## src/rtl/tlb_refill_ctrl.sv

```systemverilog
// TLB sequencing controller: arbitrates fetch/data translation requests, looks up the TLB
// and refills misses from a single-level page table in memory.
module tlb_refill_ctrl #(
  parameter logic [7:0]  PT_BASE = 8'h80,
  parameter int unsigned TIMEOUT = 15
) (
  input  logic        clock,
  input  logic        reset,
  input  logic        ireq,
  input  logic [5:0]  ivaddr,
  output logic        idone,
  input  logic        dreq,
  input  logic [5:0]  dvaddr,
  output logic        ddone,
  output logic [5:0]  paddr,
  output logic        fault,
  output logic [5:0]  tlb_vaddr,
  input  logic        tlb_hit,
  input  logic [5:0]  tlb_paddr,
  input  logic [5:0]  tlb_victim,
  output logic        tlb_we,
  output logic [5:0]  tlb_widx,
  output logic [14:0] tlb_wentry,
  output logic        pt_rd,
  output logic [7:0]  pt_addr,
  input  logic [7:0]  pt_rdata,
  input  logic        pt_ack,
  output logic [7:0]  miss_cnt,
  output logic [7:0]  fault_cnt
);

  typedef enum logic [2:0] {
    StIdle,
    StLookup,
    StWalk,
    StRefill,
    StRespond
  } state_e;

  localparam logic       GntI     = 1'b0;
  localparam logic       GntD     = 1'b1;
  localparam logic [8:0] TmoLimit = 9'(TIMEOUT);

  state_e     state_q;
  logic       gnt_q;
  logic       last_grant_q;
  logic [5:0] cur_vaddr_q;
  logic [5:0] victim_q;
  logic [5:0] frame_q;
  logic [7:0] tmo_q;

  logic       grant_d;
  logic [8:0] tmo_inc;
  logic       tmo_expire;
  logic       unused_pte_bit;

  // On a tie the requester that was not served last wins.
  always_comb begin
    grant_d    = dreq & (~ireq | (last_grant_q == GntI));
    tmo_inc    = {1'b0, tmo_q} + 9'd1;
    tmo_expire = (tmo_inc == TmoLimit);
  end

  // Decoded straight from state so reset removes them asynchronously.
  assign tlb_vaddr = (state_q == StLookup) ? cur_vaddr_q : 6'd0;
  assign pt_rd     = (state_q == StWalk);
  assign pt_addr   = pt_rd ? (PT_BASE + {2'b00, cur_vaddr_q}) : 8'd0;

  assign unused_pte_bit = pt_rdata[6];

  always_ff @(posedge clock or posedge reset) begin
    if (reset) begin
      state_q      <= StIdle;
      gnt_q        <= GntI;
      last_grant_q <= GntD;
      cur_vaddr_q  <= 6'd0;
      victim_q     <= 6'd0;
      frame_q      <= 6'd0;
      tmo_q        <= 8'd0;
      idone        <= 1'b0;
      ddone        <= 1'b0;
      paddr        <= 6'd0;
      fault        <= 1'b0;
      tlb_we       <= 1'b0;
      tlb_widx     <= 6'd0;
      tlb_wentry   <= 15'd0;
      miss_cnt     <= 8'd0;
      fault_cnt    <= 8'd0;
    end else begin
      idone  <= 1'b0;
      ddone  <= 1'b0;
      tlb_we <= 1'b0;
      case (state_q)
        StIdle: begin
          if (ireq || dreq) begin
            gnt_q       <= grant_d;
            cur_vaddr_q <= grant_d ? dvaddr : ivaddr;
            state_q     <= StLookup;
          end
        end
        StLookup: begin
          if (tlb_hit) begin
            paddr   <= tlb_paddr;
            fault   <= 1'b0;
            idone   <= ~gnt_q;
            ddone   <= gnt_q;
            state_q <= StRespond;
          end else begin
            if (miss_cnt != 8'hFF) begin
              miss_cnt <= miss_cnt + 8'd1;
            end
            victim_q <= tlb_victim;
            tmo_q    <= 8'd0;
            state_q  <= StWalk;
          end
        end
        StWalk: begin
          // An ack on the final wait cycle still beats the timeout.
          if (pt_ack) begin
            if (pt_rdata[7]) begin
              frame_q    <= pt_rdata[5:0];
              tlb_we     <= 1'b1;
              tlb_widx   <= victim_q;
              tlb_wentry <= {1'b1, 1'b0, 1'b1, cur_vaddr_q, pt_rdata[5:0]};
              state_q    <= StRefill;
            end else begin
              paddr   <= 6'd0;
              fault   <= 1'b1;
              idone   <= ~gnt_q;
              ddone   <= gnt_q;
              state_q <= StRespond;
            end
          end else if (tmo_expire) begin
            paddr   <= 6'd0;
            fault   <= 1'b1;
            idone   <= ~gnt_q;
            ddone   <= gnt_q;
            state_q <= StRespond;
          end else begin
            tmo_q <= tmo_inc[7:0];
          end
        end
        StRefill: begin
          paddr   <= frame_q;
          fault   <= 1'b0;
          idone   <= ~gnt_q;
          ddone   <= gnt_q;
          state_q <= StRespond;
        end
        StRespond: begin
          if (fault && (fault_cnt != 8'hFF)) begin
            fault_cnt <= fault_cnt + 8'd1;
          end
          last_grant_q <= gnt_q;
          state_q      <= StIdle;
        end
        default: state_q <= StIdle;
      endcase
    end
  end

endmodule

```

## config.mk

```make
export PLATFORM = asap7
export DESIGN_NAME = tlb_refill_ctrl
export DESIGN_NICKNAME = d
export VERILOG_FILES = /design/src/rtl/tlb_refill_ctrl.sv
export SDC_FILE = /design/constraint.sdc
export NUM_CORES = 1
export LEC_CHECK = 0
export BUFFER_PORTS_ARGS = -buffer_cell BUFx2_ASAP7_75t_R
export CAP_MARGIN = 10
export CORE_MARGIN = 2
export CORE_UTILIZATION = 32
export CORNER = BC
export DETAILED_ROUTE_END_ITERATION = 10
export HOLD_SLACK_MARGIN = 15.0
export PLACE_DENSITY_LB_ADDON = 0.08
export SYNTH_ARGS = -nofsm -noshare
export SYNTH_HDL_FRONTEND = slang
export SYNTH_SLANG_ARGS = --single-unit
```

## constraint.sdc

```tcl
# times in ps, capacitances in fF
create_clock -name clock -period 400 [get_ports clock]
set_input_delay 60 -clock clock [delete_from_list [all_inputs] [get_ports clock]]
set_output_delay 60 -clock clock [all_outputs]
set_load 2 [all_outputs]
```

==> impl_metrics.tcl, run 1 <==
set metrics [dict create \
    status "finished, final reports clean" \
    fill_cells 869 \
    path_clk_slew_ps 18 \
    syn_to_final_growth_pct 26.2 \
    dr_wl_m3_um 528 \
    drv_slew 0 \
    instances_no_fill 621 \
    cts.sinks 70 \
    ios 100 \
    numPortBuffers 96 \
    final_cell_mix "BUFx2, INVx1, DFFASRHQNx1, TIEHIx1, NAND2x1" \
    grt_remaining_overflow 0 \
    critical_path_class "reg -> out" \
    clk_latency_ps 48 \
    setup_viol_count_final 0 \
    ys_seq_area_frac 0.518 \
    holdWs_ps 24.2 \
    use_m3 0.0915 \
    cp.buffers_inverters 3 \
    p_switching_uw 495 \
    final_common_cell "BUFx2" \
    drive_gt1_frac 0.335 \
    die_x_um 16.6 \
    regArea_um2 26.5 \
    wl_per_cell_um 1.89 \
    drc 0 \
    htreeDepth 3 \
    grt.busiest_layer "M2" \
    rows 46 \
    gp_congestion 0.516 \
    crit_arrival_ps 241 \
    placed_cells 605 \
    finClkSkew_ps 3.40 \
    grt_use_m4 0.0203 \
    p_comb_frac 0.426 \
    layout_setup_ws_ps 99.4 \
    finalSetupTns_ps 0 \
    max_stage_delay_ps 70 \
    layout_min_cycle_time_ps 301 \
    die_area_um2 277 \
    setup.worst_path.start_class "flop" \
    cp.required_ps 340 \
    crit_family "flip-flops" \
    cp_slowest_cell "DFFASRHQNx1" \
    cts_tree "done" \
    cpMostUsedCell "INVx1" \
    numCtsBuffers 9 \
    yosys_warnings 1 \
    leakage_nw 30.4 \
    place_hpwl_um 903 \
    place_ws_ps 151 \
    switching_share 0.382 \
    core-area_um2 156 \
    cts_hold_buf 0 \
    grt_util_m2 0.112 \
    hold_class "in -> reg" \
    grt_pass1_vias 3315 \
    path_cells "INVx1 -> OR3x1 -> INVx1 -> BUFx2" \
    grt_pass1_wl_mm 1.82 \
    clkPwrFrac 0.169 \
    synth_area_um2 51.2 \
    track_usage 0.0520 \
    ctsLongestPathBuffers 2 \
    drt_pre_antenna_iters 3 \
    diodes 0 \
    syn_inst 364 \
    tightestPinTransition_ps 163 \
    wl_m2_um 453 \
    synth.avg_cell_area_um2 0.141 \
    vias 3606 \
    maxSlewHeadroom 0.490 \
    vdd_drop_max_mv 3.20 \
    internal-power_uw 800 \
    ys_seq_elements 70 \
    drtIter0Drc 76 \
    crit_path_max_fanout 12 \
    timing.fmax_ghz 3.33 \
    grt_max_degree 47 \
    start_util 0.328 \
    wl_m4_um 86 \
    hold_viol 0 \
    ys_types 30 \
    power.density_mw_per_mm2 20000 \
    viasPerCell 5.81 \
    maxCapViolCount 0 \
    final_nets 562 \
    drt-total-wl_mm 1.17 \
    end_kind "output port" \
    sequentialPowerShare 0.404 \
    multi_input_area_um2 19.7 \
    post-route-period-util 0.751 \
    cts-root-buf "BUFx4" \
    rsz0062_at_grt "false" \
    post-cts-setup-buffer-count 0 \
    fp.dieH_um 16.6 \
    ctsResizeCount 0 \
    drtAntennaViolNets 0 \
]
==> registers in the layout, indices dropped and copies added (netlist names), 3 cells and up <==
| register | flops |
|---|---|
| tlb_wentry | 8 |
| tlb_widx | 6 |
| frame_q | 5 |
| paddr | 6 |
| fault_cnt | 8 |
| cur_vaddr_q | 6 |
| victim_q | 6 |
| miss_cnt | 8 |
| tmo_q | 8 |
| state_q | 3 |
==> Yosys cell counts <==
cell type / count / area (um2)
AND2x2: 5 / 0.437
AND3x1: 10 / 0.875
AND4x1: 7 / 0.714
AND5x1: 1 / 0.117
AO21x1: 8 / 0.700
AO32x1: 1 / 0.117
AOI21x1: 16 / 1.87
AOI22x1: 1 / 0.146
BUFx2: 11 / 0.802
BUFx3: 6 / 0.525
BUFx4f: 1 / 0.117
DFFASRHQNx1: 70 / 26.5
INVx1: 75 / 3.28
INVx2: 1 / 0.0583
INVx3: 1 / 0.0729
NAND2x1: 34 / 2.97
NAND2x2: 1 / 0.146
NOR2x1: 19 / 1.66
OA211x2: 10 / 1.17
OA21x2: 28 / 2.86
OAI21x1: 6 / 0.700
OR2x2: 10 / 0.875
OR3x1: 20 / 1.75
OR4x1: 6 / 0.612
OR4x2: 1 / 0.117
OR5x1: 5 / 0.583
TIEHIx1: 1 / 0.0437
TIELOx1: 1 / 0.0437
XNOR2x1: 2 / 0.350
XNOR2x2: 6 / 0.962
==> metal layers <==
layer	vias to the layer above	share of wire
M7	-	0
M6	0	0
M5	0	0.089
M4	71	0.073
M3	174	0.45
M2	1958	0.39
M1	1403	-
==> cells by family after synthesis <==
| family | synth area share |
|---|---|
| AND/OR/NAND/NOR | 0.212 |
| buffers and inverters | 0.0948 |
| AO/OA/AOI/OAI | 0.147 |
| flip-flops | 0.518 |
| XOR/XNOR | 0.0256 |
| other | 0.00171 |
==> path summary, 6_finish.rpt <==
kind / slack (ps) / cells past startpoint / to / from
worst max-delay path: 99 / 4 / pt_rd / state_q[0]
worst min-delay path: 24 / 2 / victim_q[4] / tlb_victim[4]
worst max register to register: 146 / 4 / tlb_wentry[9] / state_q[0]
worst min register to register: 38 / 1 / tlb_wentry[12] / tlb_wentry[12]
max in group asynchronous: 267 / 3 / fault_cnt[0] / reset
min in group asynchronous: 37 / 2 / tlb_widx[4] / reset
==> through the flow <==
step	util	area, um2	power [mW]
global placement	0.401	62.6	1.09
floorplan	-	54.3	0.943
detailed placement	0.401	62.6	1.09
finish	0.414	64.6	1.29
CTS	0.414	64.6	1.31
global route	0.414	64.6	1.35
==> worst reg2reg max path, stage by stage, from the launching register on <==
cell         delay [ps]
DFFASRHQNx1          70
INVx1                19
OR5x1                56
INVx2                59
OA21x2               36
==> power groups by stage <==
stage	registers, mW	logic [mW]	clock network [mW]
2_1_floorplan	0.514	0.429	0
3_3_place_gp	0.531	0.561	0
3_5_place_dp	0.532	0.562	0
4_1_cts	0.525	0.564	0.222
5_1_grt	0.533	0.587	0.232
6_report	0.523	0.552	0.219
==> area by class of cell <==
| type | instances | area share |
|---|---|---|
| Sequential cell | 70 | 0.411 |
| Multi-Input combinational cell | 197 | 0.305 |
| Timing Repair Buffer | 97 | 0.110 |
| Inverter | 77 | 0.0530 |
| Tie cell | 72 | 0.0487 |
| Tap cell | 92 | 0.0415 |
| Clock buffer | 15 | 0.0300 |
| Clock inverter | 1 | 0.00135 |
(Power assumes the default switching activity.)
==> run 2: changes to the inputs <==
Clock period 400 ps to 290 ps, I/O delays scaled along.
==> impl_metrics.tcl, run 2 (synthesized netlist as in run 1, its figures left out) <==
set metrics [dict create \
    maxCapViolCount 0 \
    grt_remaining_overflow 0 \
    viasPerCell 5.77 \
    track_usage 0.0525 \
    setup_viol_count_final 0 \
    crit_path_max_fanout 9 \
    grt_pass1_vias 3461 \
    fp.dieH_um 16.6 \
    setup.worst_path.start_class "flop" \
    layout_min_cycle_time_ps 272 \
    crit_arrival_ps 228 \
    numCtsBuffers 9 \
    die_area_um2 277 \
    htreeDepth 3 \
    drtAntennaViolNets 0 \
    vias 3652 \
    final_nets 575 \
    die_x_um 16.6 \
    path_clk_slew_ps 16 \
    final_cell_mix "BUFx2, INVx1, DFFASRHQNx1, TIEHIx1, NAND2x1" \
    core-area_um2 156 \
    clk_latency_ps 46 \
    power.density_mw_per_mm2 26900 \
    cts-root-buf "BUFx4" \
    leakage_nw 31.2 \
    cp.required_ps 247 \
    cts.sinks 70 \
    layout_setup_ws_ps 18.0 \
    drc 0 \
    drv_slew 0 \
    post-route-period-util 0.938 \
    numPortBuffers 96 \
    final_common_cell "BUFx2" \
    status "finished, final reports clean" \
    drtIter0Drc 110 \
    finClkSkew_ps 2.38 \
    hold_viol 0 \
    finalSetupTns_ps 0 \
    ios 100 \
    rsz0062_at_grt "false" \
    max_stage_delay_ps 62 \
    maxSlewHeadroom 0.607 \
    drt_pre_antenna_iters 4 \
    place_hpwl_um 917 \
    wl_per_cell_um 1.86 \
    ctsLongestPathBuffers 2 \
    syn_to_final_growth_pct 27.8 \
    place_ws_ps 64.4 \
    diodes 0 \
    timing.fmax_ghz 3.68 \
    drive_gt1_frac 0.349 \
    cts_tree "done" \
    rows 46 \
    critical_path_class "reg -> out" \
    fill_cells 886 \
    cp_slowest_cell "DFFASRHQNx1" \
    grt_pass1_wl_mm 1.85 \
    hold_class "in -> reg" \
    r2r_slack_ps 62 \
    start_util 0.328 \
    gp_congestion 0.525 \
    vdd_drop_max_mv 4.93 \
    path_cells "INVx3 -> OR3x1 -> INVx1 -> BUFx2" \
    end_kind "output port" \
    grt_max_degree 36 \
    drt-total-wl_mm 1.18 \
    tightestPinTransition_ps 126 \
]
[run 2: cell types whose count changed in the layout (fill, tap and decap cells not counted)]
cell and change:
INVx4 -1, BUFx6f +1, BUFx8 +3, BUFx3 +5, BUFx2 +7, BUFx12 -3
[run 2: final timing paths]
path,start,cells past startpoint,endpoint
max in group asynchronous,reset,4,gnt_q
min in group asynchronous,reset,3,victim_q[4]
min,pt_rdata[4],3,frame_q[4]
max reg2reg,state_q[2],6,tmo_q[0]
min reg2reg,tlb_wentry[12],1,tlb_wentry[12]
max,state_q[2],4,pt_rd
[run 2: stage by stage]
| step | util | instances | instance area (um2) | hold slack [ps] | power (mW) |
|---|---|---|---|---|---|
| after CTS | 0.418 | 632 | 65.4 | 18.3 | 1.78 |
| after detailed placement | 0.404 | 611 | 63.2 | 37.4 | 1.52 |
| after global routing | 0.419 | 633 | 65.5 | 16.8 | 1.84 |
| after floorplan | - | 434 | 54.3 | 36.0 | 1.30 |
| final | 0.419 | 633 | 65.5 | 20.9 | 1.76 |
| after global placement | 0.404 | 611 | 63.2 | 37.6 | 1.51 |
[run 2: worst max-delay path, delay by kind of cell, from the launching register on]
family,cells,cell delay [ps]
buffers and inverters,3,65
DFF,1,62
and+or+nand+nor,1,52
[run 2: metal layers]
| metal | global-route usage | up-vias | wire [um] |
|---|---|---|---|
| M6 | 0 | 0 | 0 |
| M2 | 0.109 | 1987 | 466 |
| M3 | 0.0968 | 161 | 534 |
| M4 | 0.0206 | 76 | 78 |
| M5 | 0.0323 | 0 | 98 |
| M7 | 0 | - | 0 |
| M1 | - | 1428 | - |
[run 2: power by group]
| group | leakage, nW | total [mW] | internal [mW] | switching [mW] |
|---|---|---|---|---|
| clock network | 1.38 | 0.265 | 0.144 | 0.121 |
| registers | 8.12 | 0.715 | 0.569 | 0.147 |
| logic | 21.7 | 0.779 | 0.373 | 0.406 |
| total | 31.2 | 1.76 | 1.09 | 0.673 |
[run 2: layout make-up]
cell class / instances / area (um2) / area share
multi-input combinational: 197 / 19.7 / 0.301
tap: 92 / 2.68 / 0.0410
clock buffer: 15 / 1.76 / 0.0269
inverter: 77 / 3.43 / 0.0523
tie: 72 / 3.15 / 0.0481
timing repair buffer: 110 / 8.18 / 0.125
sequential: 70 / 26.5 / 0.405
[run 2: repair_timing]
| action | in CTS | in global routing |
|---|---|---|
| gates resized for setup | 0 | 0 |
| hold buffers | 6 | 1 |
| endpoints found under the hold margin | 6 | 1 |
| setup buffers | 0 | 0 |
==> run 3: changes to the inputs <==
Settings changed: REMOVE_ABC_BUFFERS set to 1, SKIP_LAST_GASP set to 1.
==> impl_metrics.tcl, run 3 (synthesized netlist as in run 1, its figures left out) <==
set metrics [dict create \
    status "finished, final reports clean" \
    hold_class "in -> async" \
    power.density_mw_per_mm2 27100 \
    grt_pass1_vias 3502 \
    diodes 0 \
    drive_gt1_frac 0.348 \
    drt_pre_antenna_iters 2 \
    drv_slew 0 \
    drtIter0Drc 98 \
    cp.required_ps 247 \
    maxSlewHeadroom 0.640 \
    viasPerCell 5.74 \
    drtAntennaViolNets 0 \
    post-route-period-util 0.933 \
    internal-power_mw 1.09 \
    core-area_um2 156 \
    gp_congestion 0.527 \
    setup_viol_count_final 0 \
    clk_latency_ps 47 \
    place_hpwl_um 892 \
    htreeDepth 3 \
    hold_viol 0 \
    maxCapViolCount 0 \
    leakage_nw 30.9 \
    final_nets 573 \
    post-cts-setup-buffer-count 0 \
    fill_cells 876 \
    critical_path_class "reg -> out" \
    use_m3 0.0977 \
    cts.sinks 70 \
    finalSetupTns_ps 0 \
    cts-root-buf "BUFx4" \
    grt_max_degree 32 \
    die_area_um2 277 \
    start_util 0.328 \
    clkPwrFrac 0.157 \
    syn_to_final_growth_pct 27.6 \
    fp.dieH_um 16.6 \
    timing.fmax_ghz 3.70 \
    rsz0062_at_grt "false" \
    grt_pass1_wl_mm 1.86 \
    path_cells "INVx3 -> OR3x1 -> INVx1 -> BUFx2" \
    cts_tree "done" \
    vias 3627 \
    p_switching_uw 679 \
    numPortBuffers 96 \
    grt.busiest_layer "M2" \
    end_kind "output port" \
    wl_per_cell_um 1.83 \
    grt_util_m2 0.111 \
    rows 46 \
    layout_min_cycle_time_ps 271 \
    cp_slowest_cell "DFFASRHQNx1" \
    grt_use_m4 0.0186 \
    final_cell_mix "BUFx2, INVx1, DFFASRHQNx1, TIEHIx1, NAND2x1" \
    vdd_drop_max_mv 4.74 \
    numCtsBuffers 9 \
    die_x_um 16.6 \
    p_comb_frac 0.441 \
    drt-total-wl_mm 1.16 \
    finClkSkew_ps 2.93 \
    fin_area_um2 65.3 \
    dpl-instance-area_um2 63.0 \
    tightestPinTransition_ps 115 \
    switching_share 0.384 \
    crit_arrival_ps 227 \
    final_common_cell "BUFx2" \
    holdWs_ps 18.4 \
    place_ws_ps 44.0 \
    setup.worst_path.start_class "flop" \
    max_stage_delay_ps 62 \
    layout_setup_ws_ps 19.4 \
    track_usage 0.0524 \
    sequentialPowerShare 0.403 \
    path_clk_slew_ps 17 \
    drc 0 \
    grt_remaining_overflow 0 \
    ctsLongestPathBuffers 2 \
    ctsResizeCount 0 \
    ios 100 \
    crit_path_max_fanout 9 \
]
[run 3: worst paths after layout]
check / startpoint / end / slack [ps] / cells past startpoint
setup / recovery: state_q[2] / pt_addr[7] / 19 / 4
hold / removal: reset / tlb_we / 18 / 3
setup reg to reg: state_q[2] / tlb_wentry[6] / 39 / 4
hold reg to reg: tlb_wentry[12] / tlb_wentry[12] / 38 / 1
max in group asynchronous: reset / tlb_widx[3] / 206 / 4
min in group clock: pt_rdata[3] / frame_q[3] / 21 / 3
[run 3: through the flow]
step                       util  cells  power, mW
after global routing      0.418    632       1.85
after global placement    0.403    609       1.51
after floorplan               -    416       1.27
after detailed placement  0.403    609       1.52
after CTS                 0.418    632       1.79
final                     0.418    632       1.77
[run 3: area by class of cell]
cell class                 instances  area, um2  share of cell area
multi-input combinational        197       19.7               0.302
tie                               72       3.15              0.0482
clock buffer                      14       1.71              0.0261
tap                               92       2.68              0.0411
inverter                          77       3.43              0.0525
clock inverter                     2      0.146             0.00223
sequential                        70       26.5               0.406
timing repair buffer             108       7.95               0.122
[run 3: power groups by stage]
stage                     clock, mW  combinational [mW]  sequential (mW)
after detailed placement          0               0.793            0.723
after CTS                     0.285               0.796            0.713
after global routing          0.297               0.830            0.724
final                         0.277               0.779            0.712
after floorplan                   0               0.560            0.713
after global placement            0               0.789            0.723
[run 3: timing repair]
item                                    in CTS  in global routing
endpoints found under the setup margin       0                  0
hold endpoints to repair                    22                  0
hold buffers                                 7                  0
[run 3: metal layers]
layer	routed length, um	part of all wire
M2	460	0.40
M3	530	0.46
M4	74	0.064
M5	92	0.079
M6	0	0
M7	0	0
[run 3: critical path, delay by kind of cell (launching register included)]
family	cells	cell delay [ps]
simple gates	1	52
buf+inv	3	63
flops	1	62
